**src/rtl/seq_divider.sv**
```systemverilog
// seq_divider: multi-cycle restoring divider (signed/unsigned), one quotient bit per clock.
// Latency: done is high 33 clocks after start is accepted (WIDTH+1 for general WIDTH).
//   Throughput is one divide per WIDTH+2 cycles.
// Backpressure: start is sampled only in IDLE. A start while busy or in FIX is dropped, not queued.
//
// Ports:
//   clk            rising-edge clock
//   clr            asynchronous active-low reset
//   start/sgn/A/B  request, signed mode, dividend, divisor (captured on accepted start)
//   ZLO/ZHI        registered quotient / remainder, held until the next result
//   busy/done      busy from accepted start until the result cycle; done is a one-cycle pulse
//   dz             divide-by-zero flag, present only when DIV_ZERO_FLAG_EN is defined
// Optional feature macro: DIV_ZERO_FLAG_EN (B==0 short-circuits to a 1-clock result with dz).
module seq_divider #(
  parameter int WIDTH = 32
) (
  input  logic             clk,
  input  logic             clr,
  input  logic             start,
  input  logic             sgn,
  input  logic [WIDTH-1:0] A,
  input  logic [WIDTH-1:0] B,
  output logic [WIDTH-1:0] ZHI,
  output logic [WIDTH-1:0] ZLO,
  output logic             busy,
`ifdef DIV_ZERO_FLAG_EN
  output logic             done,
  output logic             dz
`else
  output logic             done
`endif
);

  localparam int CW = $clog2(WIDTH);

  typedef enum logic [1:0] {S_IDLE, S_ITER, S_FIX} state_t;

  state_t           state_q;
  logic [WIDTH-1:0] rem_q, quo_q, bmag_q;
  logic [CW-1:0]    cnt_q;
  logic             qneg_q, rneg_q;
`ifdef DIV_ZERO_FLAG_EN
  logic [WIDTH-1:0] a_q;
  logic             dzero_q;
`endif

  logic             a_neg, b_neg;
  logic [WIDTH-1:0] a_mag, b_mag;
  logic [WIDTH:0]   shifted;
  logic             ge;
  logic [WIDTH-1:0] rem_d, quo_d;

  // Magnitudes. -MIN_INT wraps to 2^(WIDTH-1), which is the correct unsigned magnitude.
  assign a_neg = sgn & A[WIDTH-1];
  assign b_neg = sgn & B[WIDTH-1];
  assign a_mag = a_neg ? -A : A;
  assign b_mag = b_neg ? -B : B;

  // {rem,quo} shifted left by one. The partial remainder needs WIDTH+1 bits here
  // because 2*rem+1 can exceed WIDTH bits when |B| is large; after the trial
  // subtract (or restore) it is always < |B| and fits back into WIDTH bits.
  assign shifted = {rem_q, quo_q[WIDTH-1]};
  assign ge      = (shifted >= {1'b0, bmag_q});
  assign rem_d   = ge ? (shifted[WIDTH-1:0] - bmag_q) : shifted[WIDTH-1:0];
  assign quo_d   = {quo_q[WIDTH-2:0], ge};

  always_ff @(posedge clk or negedge clr) begin
    if (!clr) begin
      state_q <= S_IDLE;
      rem_q   <= '0;
      quo_q   <= '0;
      bmag_q  <= '0;
      cnt_q   <= '0;
      qneg_q  <= 1'b0;
      rneg_q  <= 1'b0;
      ZHI     <= '0;
      ZLO     <= '0;
      busy    <= 1'b0;
      done    <= 1'b0;
`ifdef DIV_ZERO_FLAG_EN
      a_q     <= '0;
      dzero_q <= 1'b0;
      dz      <= 1'b0;
`endif
    end else begin
      done <= 1'b0;
`ifdef DIV_ZERO_FLAG_EN
      dz   <= 1'b0;
`endif
      case (state_q)
        S_IDLE: begin
          if (start) begin
            rem_q  <= '0;
            quo_q  <= a_mag;
            bmag_q <= b_mag;
            qneg_q <= a_neg ^ b_neg;
            rneg_q <= a_neg;
            cnt_q  <= CW'(WIDTH - 1);
            busy   <= 1'b1;
`ifdef DIV_ZERO_FLAG_EN
            a_q     <= A;
            dzero_q <= (B == '0);
            state_q <= (B == '0) ? S_FIX : S_ITER;
`else
            state_q <= S_ITER;
`endif
          end
        end
        S_ITER: begin
          rem_q <= rem_d;
          quo_q <= quo_d;
          cnt_q <= cnt_q - CW'(1);
          if (cnt_q == '0) state_q <= S_FIX;
        end
        S_FIX: begin
          ZLO <= qneg_q ? -quo_q : quo_q;
          ZHI <= rneg_q ? -rem_q : rem_q;
`ifdef DIV_ZERO_FLAG_EN
          // Divide-by-zero bypasses the iterations; report all-ones and the raw dividend.
          if (dzero_q) begin
            ZLO <= '1;
            ZHI <= a_q;
            dz  <= 1'b1;
          end
`endif
          done    <= 1'b1;
          busy    <= 1'b0;
          state_q <= S_IDLE;
        end
        default: state_q <= S_IDLE;
      endcase
    end
  end

endmodule

```
**config.mk**
```make
export PLATFORM = ihp-sg13g2
export DESIGN_NAME = seq_divider
export DESIGN_NICKNAME = d
export VERILOG_FILES = /design/src/rtl/seq_divider.sv
export SDC_FILE = /design/constraint.sdc
export NUM_CORES = 1
export LEC_CHECK = 0
export ABC_AREA = 1
export BUFFER_PORTS_ARGS = -buffer_cell sg13g2_buf_2
export CAP_MARGIN = 40
export CORE_MARGIN = 20
export CORE_UTILIZATION = 40
export DETAILED_ROUTE_END_ITERATION = 8
export GPL_TIMING_DRIVEN = 0
export HOLD_SLACK_MARGIN = 0.1
export SYNTH_ARGS = -nofsm -noshare
export SYNTH_HDL_FRONTEND = slang
export SYNTH_SLANG_ARGS = --single-unit
```
**constraint.sdc**
```tcl
create_clock -name clk -period 7.95 [get_ports clk]
set_input_delay 0.795 -clock clk [delete_from_list [all_inputs] [get_ports clk]]
set_output_delay 0.795 -clock clk [all_outputs]
set_load 0.05 [all_outputs]
```
==> impl_metrics.ini, run 1 <==
[status]
failing_checks = max-fanout violations
outcome = complete, but fails checks

[detailed_routing]
dr.pass1.iters = 5
num_vias = 10100
drc_errors_left = 0
viasPerCell = 5.89
drtIter0Drc = 430
route.antenna.remaining_nets = 0
wire_length_after_detailed_routing_um = 46000
post_drt_wl_per_cell_um = 26.8

[floorplan]
floorplan.initialDensity_pct = 41.3
die_w_um = 262
core.rowCount = 57
well_tap_count = 0
core-area_um2 = 47700
ios = 134
die_height_um = 262
floorplan.die_area_um2 = 68600

[timing]
slew_headroom_pct = 86.6
worstMarginPinSlew_ns = 0.336
hold_viol_final = 0
fin_crit_ns = 3.46
grt_setup_unrepaired = false
period_utilization_pct = 43.6
fmax_ghz = 0.289
slew_violations = 0
timing.final.setup_violations = 0
setup_tns_ns = 0
finalClockSkew_ns = 0.0120
worst_hold_slack_ns = 0.295
max_fanout_violation_count = 1

[clock_tree]
h-tree-depth = 5
cts.sinks = 171
cts_tree = built
clk_pin_slew_worst_paths_ns = 0.03
cts_buffers = 49
worst_skew_pair.late_latency_ns = 0.38
post_cts.repair.setup_buffers = 0
cts.repair.resized = 0
number_of_buffers_added_to_fix_hold_violations_after_cts = 0
clk_path_buf_depth = 3
ctsRootBufferMaster = sg13g2_buf_8

[place]
dp_hpwl_um = 37400
globalplace.congestion = 0.515
io_buffers = 133

[global_routing]
grt.total_usage_pct = 8.74
global_route.overflow_total = 0
antenna_found_initial = 0
grt_pass1_vias = 9950
grt_max_degree = 17
grt_pass1_wl_um = 69300

[yosys]
syn-num-nets = 1496
synth_top_area_share_pct = 42.6
synthesis.instances = 1428
synth_sequential_area_ratio_pct = 42.6
ys.warnings.count = 1
netlist_area_um2 = 19700
netlist_top_cells_area = sg13g2_dfrbpq_1, sg13g2_a21oi_1, sg13g2_nor2_1
synth_seq_cells = 171
ys_types = 33
synth.avg_cell_area_um2 = 13.8
synth_largest_area_cell = sg13g2_dfrbpq_1

[finish]
final_core_util_pct = 48.5
drive_gt1_share_pct = 16.5
final_common_cell = sg13g2_nor2_1
most-common-layout-cells = sg13g2_nor2_1, sg13g2_nand2_1, sg13g2_a21oi_1
syn_to_final_growth_pct = 17.5
number_of_nets_in_the_layout = 1773
num_antenna_cells = 0

[pwr]
irDropWorstVdd_mv = 2.48
powerDensity_nw_per_um2 = 211
p_leak_nw = 1660

[setup_path]
required_ns = 8.19
setup.worst_path.end_class = register
critical_path.startpoint_type = input port
cpPeakStageDelay_ns = 0.20
worst-path-max-fanout = 4
critical_path.most_common_cell = sg13g2_nor2_2
critical_path.slowest_cell = sg13g2_nand3b_1
critical_path_class = input port to register
worst_ep_arrival_time_ns = 3.71

[worst_hold_path]
worst_hold_path_type = register to register

[run]
maxCapViolations = 0
## layout make-up
class,count,area (um2)
Inverter,142,858
Clock buffer,49,1500
Sequential cell,171,8380
Fill cell,2919,24500
Clock inverter,11,59.9
Buffer,69,826
Multi-Input combinational cell,1046,9630
Timing Repair Buffer,226,1880
## power breakdown
part           switching, mW  internal [mW]
clock network          0.292          0.601
logic                   1.34          0.768
registers              0.160           1.73
total                   1.80           3.10
## state kept, by name (all words and copies together) (netlist names)
register  cells
ZHI          32
ZLO          32
bmag_q       32
busy          1
cnt_q         5
done          1
qneg_q        1
quo_q        32
rem_q        32
rneg_q        1
state_q       2
## through the flow
stage / power, mW / setup WS, ns / cell area, um2 / instances
floorplan: 3.37 / 4.65 / 19700 / 1428
global placement: 3.89 / 4.15 / 20900 / 1561
detailed placement: 4.00 / 4.10 / 21600 / 1654
CTS: 4.91 / 4.47 / 23100 / 1714
global route: 5.19 / 4.12 / 23100 / 1714
finish: 4.89 / 4.49 / 23100 / 1714
## per-layer routing
layer,wire length [um],up-vias,GRT usage (%)
Metal1,-,5267,-
Metal2,24600,4609,22.1
Metal3,19900,222,13.7
Metal4,1380,6,0
Metal5,17,-,0
## cell families (layout without fill, tap and decap cells)
kind of cell / after synthesis / after routing / share of synthesized area [%]
xor+xnor: 130 / 130 / 9.59
simple gates: 591 / 591 / 24.3
buf+inv: 211 / 497 / 8.55
compound gates: 325 / 325 / 15.1
flops: 171 / 171 / 42.6
## worst max-delay path: cells and delay by family
family,cells,cell delay (ns)
AOI/OAI and AO/OA,1,0.07
and+or+nand+nor,24,2.32
xor gates and xnor gates,1,0.13
buffers and inverters,10,0.38
## path summary, 6_finish.rpt
| check | from | endpoint | slack (ns) | cells past startpoint |
|---|---|---|---|---|
| max | B[1] | bmag_q[30] | 4.49 | 36 |
| min | cnt_q[2] | cnt_q[2] | 0.30 | 2 |
| max reg2reg | rem_q[0] | rem_q[22] | 4.65 | 39 |
| min reg2reg | cnt_q[2] | cnt_q[2] | 0.30 | 2 |
| max in group asynchronous | clr | quo_q[13] | 6.24 | 6 |
| min in group asynchronous | clr | rem_q[5] | 0.81 | 2 |
## synth_stat cells
cell	n
sg13g2_and3_1	1
sg13g2_buf_1	46
sg13g2_nand2b_1	25
sg13g2_dfrbpq_1	171
sg13g2_xor2_1	25
sg13g2_nor3_2	11
sg13g2_a22oi_1	2
sg13g2_a21oi_2	1
sg13g2_nor3_1	2
sg13g2_nor2b_1	15
sg13g2_nor2b_2	1
sg13g2_nor2_2	24
sg13g2_a21oi_1	196
sg13g2_nor2_1	221
sg13g2_a221oi_1	1
sg13g2_or2_2	2
sg13g2_inv_4	5
sg13g2_inv_2	18
sg13g2_buf_2	1
sg13g2_o21ai_1	125
sg13g2_inv_1	117
sg13g2_or3_2	1
sg13g2_and2_1	2
sg13g2_nand2_2	11
sg13g2_nand3b_1	7
sg13g2_xnor2_1	105
sg13g2_buf_4	4
sg13g2_or2_1	2
sg13g2_inv_8	2
sg13g2_nand2_1	210
sg13g2_nand2b_2	2
sg13g2_nand3_1	54
sg13g2_buf_8	18
Power figures use the tool's default switching activity.
==> run 2, diff against run 1 <==
Clock period 7.95 ns to 2.9 ns, I/O delays scaled along.
==> run 2 against run 1 <==
Compared with the run above: the flow finishes with violations (max-fanout violations, negative setup slack); clock power grew to 2.8 times the previous value; critical endpoint is now ZLO[3]; global-route usage grew 1.3 points; wire length grew 18%; via count grew 18%; clock skew shrank 0.0044 ns; total power grew to 3.1 times the previous value; largest cell class unchanged; utilization grew 7.1 points; combinational power grew to 3.6 times the previous value; critical path depth grew 5.
==> impl_metrics.ini, run 2 (same netlist as run 1, synthesis figures left out) <==
[floorplan]
floorplan.die_area_um2 = 68600
die_height_um = 262
ios = 134
floorplan.initialDensity_pct = 41.3
die_w_um = 262
core-area_um2 = 47700
well_tap_count = 0
core.rowCount = 57

[pwr]
irDropWorstVdd_mv = 9.40
power.clock.fraction_pct = 16.1
power.combinational.fraction_pct = 50.1
seqPwrFrac_pct = 33.8
p_leak_nw = 1520
switching_share_pct = 37.1
internal_power_mw = 9.66
powerDensity_nw_per_um2 = 580
power.switching_mw = 5.70

[clock_tree]
ctsRootBufferMaster = sg13g2_buf_8
clk_pin_slew_worst_paths_ns = 0.03
clk_path_buf_depth = 3
h-tree-depth = 5
cts.sinks = 171
cts_buffers = 49
worst_skew_pair.late_latency_ns = 0.38
cts_tree = built

[finish]
most-common-layout-cells = sg13g2_buf_1, sg13g2_nor2_1, sg13g2_a21oi_1
n_fill_cell = 2637
final_core_util_pct = 55.6
syn_to_final_growth_pct = 34.6
num_antenna_cells = 0
number_of_nets_in_the_layout = 2078
drive_gt1_share_pct = 21.8
final_common_cell = sg13g2_buf_1

[setup_path]
critPathTopFamily = buffers and inverters
cpPeakStageDelay_ns = 0.21
required_ns = 3.15
critical_path.startpoint_type = register
worst-path-max-fanout = 4
critical_path.most_common_cell = sg13g2_buf_1
cp_num_buf_inv = 37
setup.worst_path.end_class = register
critical_path.slowest_cell = sg13g2_dfrbpq_2
worst_ep_arrival_time_ns = 3.38
critical_path_class = register to register

[detailed_routing]
drt_metal2_wl_um = 27800
drc_errors_left = 0
route.antenna.remaining_nets = 0
drtIter0Drc = 736
viasPerCell = 5.89
metal3_wirelength_um = 21900
wire_length_after_detailed_routing_um = 54100
num_vias = 11900
routed-wl-metal4_um = 4460
post_drt_wl_per_cell_um = 26.8
dr.pass1.iters = 5

[timing]
worstMarginPinSlew_ns = 0.349
fin_crit_ns = 3.13
post-route-worst-setup-slack_ns = -0.228
slew_headroom_pct = 86.1
hold_viol_final = 0
period_utilization_pct = 108
fmax_ghz = 0.320
timing.final.setup_violations = 43
max_fanout_violation_count = 1
finalClockSkew_ns = 0.00764
slew_violations = 0
grt_setup_unrepaired = true

[run]
maxCapViolations = 0

[worst_hold_path]
worst_hold_path_type = input port to register

[global_routing]
grt_max_degree = 17
grt.total_usage_pct = 10.0
grt_pass1_vias = 11400
grt_pass1_wl_um = 79400
global_route.overflow_total = 0
antenna_found_initial = 0

[status]
outcome = complete, but fails checks
failing_checks = max-fanout violations, negative setup slack

[place]
io_buffers = 133
globalplace.congestion = 0.515
preCtsSetupSlack_ns = -0.448
dp_hpwl_um = 37400
==> run 2: cell count changes in the layout (fill, tap and decap cells not counted), moves of 12 or more <==
cell / before / now
sg13g2_buf_16: 16 / 31
sg13g2_a21oi_1: 196 / 182
sg13g2_nor2_1: 221 / 209
sg13g2_nand2_2: 11 / 94
sg13g2_nand2_1: 210 / 127
sg13g2_nor2_2: 24 / 36
sg13g2_a21oi_2: 1 / 15
sg13g2_buf_1: 139 / 411
==> run 2: tightest hold or removal path, delay by kind of cell <==
| kind | cells | cell delay [ns] |
|---|---|---|
| xor gates and xnor gates | 1 | 0.08 |
| buffers and inverters | 1 | 0.07 |
| AOI/OAI and AO/OA | 1 | 0.05 |
==> run 2: final timing paths <==
| kind | start | to | slack (ns) | cells past startpoint |
|---|---|---|---|---|
| max in group asynchronous | clr | quo_q[13] | 1.69 | 6 |
| worst min register to register | cnt_q[2] | cnt_q[2] | 0.29 | 2 |
| worst max-delay path | quo_q[0] | ZLO[3] | -0.23 | 41 |
| worst max register to register | quo_q[0] | ZLO[3] | -0.23 | 41 |
| min in group asynchronous | clr | rem_q[5] | 0.33 | 2 |
| worst min-delay path | B[14] | bmag_q[14] | 0.14 | 3 |
==> run 2: what timing repair did <==
item	CTS	global route
gates resized for setup	46	148
setup buffers	280	117
hold endpoints to repair	1	1
cloned	0	0
setup endpoints to repair	42	61
hold buffers	1	1
pin swaps	30	87
==> run 2: final cells by class <==
cell class / instances / area [um2] / share of cell area, %
clock buffer: 49 / 1500 / 5.68
multi-input combinational: 1046 / 10100 / 38.0
inverter: 142 / 876 / 3.31
clock inverter: 11 / 59.9 / 0.226
sequential: 171 / 8380 / 31.6
timing repair buffer: 532 / 4710 / 17.8
buffer: 68 / 898 / 3.39
==> run 2: metal layers <==
layer   GRT usage [%]  vias to the layer above  share of wire (%)
Metal1              -                     5881                  -
Metal2           25.4                     5436                 51
Metal3           14.7                      561                 40
Metal4           1.16                        4                8.2
Metal5              0                        -             0.0074
==> run 2: power by group through the flow <==
stage          Sequential [mW]  Clock (mW)  Combinational (mW)
6_report                  5.19        2.47                7.70
5_1_grt                   5.28        2.58                8.35
4_1_cts                   5.18        2.47                6.42
3_5_place_dp              5.20           0                5.77
3_3_place_gp              5.19           0                5.46
2_1_floorplan             5.80           0                3.43
==> run 2: per-stage QoR <==
stage | std cells | instance area (um2) | power [mW] | TNS (ns) | hold slack (ns)
global route | 2019 | 26500 | 16.2 | -15.18 | 0.111
global placement | 1561 | 20900 | 10.7 | -3.31 | 0.279
floorplan | 1428 | 19700 | 9.22 | 0 | 0.268
finish | 2019 | 26500 | 15.4 | -4.21 | 0.141
CTS | 1988 | 25300 | 14.1 | -0.513 | 0.103
detailed placement | 1654 | 21600 | 11.0 | -10.41 | 0.293
==> run 3, diff against run 2 <==
Settings changed: CORE_ASPECT_RATIO from default to 0.7, CTS_BUF_LIST from default to sg13g2_buf_4, PLACE_DENSITY from default to 0.6.
==> run 3 against run 2 <==
Compared with the run above: clock power down 48%; the flow still finishes with violations (max-fanout violations, negative setup slack); first-iteration DRC count fell by 15%; worst hold slack worse by 0.021 ns; critical path depth increased by 2; largest cell class unchanged; maximum frequency shrank 1.2%; die area increased by 0.41%; sequential power hardly changed; wire length hardly changed; critical endpoint is now bmag_q[3]; via count down 1.7%.
==> impl_metrics.ini, run 3 (same netlist as run 1, synthesis figures left out) <==
[status]
outcome = complete, but fails checks
failing_checks = max-fanout violations, negative setup slack

[global_routing]
grt.total_usage_pct = 9.71
global_route.overflow_total = 0
antenna_found_initial = 0
grt_max_degree = 17
grt_pass1_wl_um = 78000
grt_pass1_vias = 11400

[setup_path]
worst_ep_arrival_time_ns = 3.44
reg2regPathDepth = 41
cpPeakStageDelay_ns = 0.10
crit-reg2reg-launch = rem_q[0]
critPathTopFamily = buffers and inverters
critical_path_class = input port to register
critical_path.most_common_cell = sg13g2_buf_1
worst-path-max-fanout = 2
reg2reg_slack_ns = -0.21
cp_num_buf_inv = 39
required_ns = 3.17
setup.worst_path.end_class = register
critical_path.slowest_cell = sg13g2_xor2_1
reg2reg_to = rem_q[1]
critical_path.startpoint = B[2]
critical_path.startpoint_type = input port

[clock_tree]
cts.sinks = 171
cts_buffers = 49
ctsRootBufferMaster = sg13g2_buf_4
clk_pin_slew_worst_paths_ns = 0.05
clk_path_buf_depth = 3
cts_tree = built
h-tree-depth = 5
worst_skew_pair.late_latency_ns = 0.40

[place]
io_buffers = 133
preCtsSetupSlack_ns = -0.460
dp_hpwl_um = 38200
placedInstanceArea_um2 = 21600
placedCellCount = 1652
globalplace.congestion = 0.495

[timing]
grt_setup_unrepaired = true
fin_crit_ns = 3.17
setup_tns_ns = -6.42
worstMarginPinSlew_ns = 0.403
fmax_ghz = 0.316
slew_violations = 0
max_fanout_violation_count = 1
timing.final.setup_violations = 42
slew_headroom_pct = 83.9
period_utilization_pct = 109
finalClockSkew_ns = 0.0189
hold_viol_final = 0
post-route-worst-setup-slack_ns = -0.266

[finish]
post_layout_nonfiller_instances = 2039
most-common-layout-cells = sg13g2_buf_1, sg13g2_nor2_1, sg13g2_a21oi_1
number_of_nets_in_the_layout = 2098
final_instance_area_um2 = 25500
syn_to_final_growth_pct = 29.8
drive_gt1_share_pct = 19.1
num_antenna_cells = 0
final_common_cell = sg13g2_buf_1

[pwr]
irDropWorstVdd_mv = 12.7
powerDensity_nw_per_um2 = 532
seqPwrFrac_pct = 38.2
power.switching_mw = 5.36
design_power_total_mw = 13.6
power.clock.fraction_pct = 9.4
switching_share_pct = 39.4
p_leak_nw = 1540
internal_power_mw = 8.24
power.combinational.fraction_pct = 52.3

[detailed_routing]
metal3_wirelength_um = 25900
num_vias = 11700
routed-wl-metal4_um = 2490
route.antenna.remaining_nets = 0
drc_errors_left = 0
dr.pass1.iters = 4
post_drt_wl_per_cell_um = 26.6
drtIter0Drc = 629
wire_length_after_detailed_routing_um = 54200
drt_metal2_wl_um = 25700
viasPerCell = 5.73

[worst_hold_path]
worst_hold_startpoint = B[21]
min_path_cells = 3
worst_hold_path_type = input port to register
min_to = bmag_q[21]

[floorplan]
die_w_um = 305
well_tap_count = 0
floorplan.die_area_um2 = 68800
core-area_um2 = 48100
die_height_um = 226
core.rowCount = 48
ios = 134
floorplan.initialDensity_pct = 40.9

[run]
maxCapViolations = 0
## run 3: cell types whose count changed in the layout (fill, tap and decap cells not counted), moves of 2 or more
cell                  change
sg13g2_a21oi_2            -6
sg13g2_inv_8              +2
sg13g2_a21oi_1            +6
sg13g2_buf_1             +17
sg13g2_buf_4             +49
sg13g2_dlygate4sd3_1     +15
sg13g2_buf_8             -37
sg13g2_nand2_2           -40
sg13g2_dfrbpq_2           +4
sg13g2_buf_16            -22
sg13g2_buf_2              -2
sg13g2_dfrbpq_1           -4
sg13g2_nand2_1           +40
## run 3: cell type report
cell class	count	area, um2
Timing Repair Buffer	552	4760
Clock buffer	49	711
Sequential cell	171	8390
Multi-Input combinational cell	1046	9900
Inverter	142	896
Clock inverter	11	59.9
Buffer	68	833
Fill cell	2832	22500
## run 3: how the worst max path moves through the flow
stage                      end  slack [ns]  cells past startpoint
floorplan           bmag_q[31]        0.11                     35
global placement    bmag_q[31]       -0.37                     36
detailed placement   rem_q[21]       -0.46                     38
CTS                    ZLO[31]        -0.1                     30
global route         rem_q[18]       -0.44                     39
finish               bmag_q[3]       -0.27                     43
## run 3: layer usage
metal	up-vias	track usage [%]	share of wire, %
Metal1	5912	-	-
Metal2	5364	21.5	47
Metal3	399	17.3	48
Metal4	4	0.349	4.6
Metal5	-	0.109	0.28
## run 3: through the flow
step           util (%)  hold WS (ns)
6_report           53.1         0.120
5_1_grt            53.1        0.0980
4_1_cts            50.2         0.100
3_5_place_dp       44.8         0.283
3_3_place_gp       43.5         0.280
2_1_floorplan         -         0.268
## run 3: power groups by stage
stage | clock network [mW] | logic, mW | registers, mW
CTS | 1.28 | 6.64 | 5.19
floorplan | 0 | 3.43 | 5.80
global placement | 0 | 5.50 | 5.23
detailed placement | 0 | 5.80 | 5.23
finish | 1.28 | 7.12 | 5.20
global route | 1.38 | 7.75 | 5.28
## run 3: worst register-to-register path, delay by kind of cell (launching register included)
| family | cells | stage delay, ns |
|---|---|---|
| AND/OR/NAND/NOR | 31 | 2.01 |
| buffers and inverters | 7 | 0.53 |
| AO/OA/AOI/OAI | 3 | 0.23 |
| flip-flops | 1 | 0.21 |
## run 3: what timing repair did
item | CTS | global route
setup endpoints to repair | 40 | 62
setup buffers | 215 | 149
hold buffers | 5 | 12
hold endpoints to repair | 6 | 12
gates resized for setup | 55 | 79
pin swaps | 30 | 52
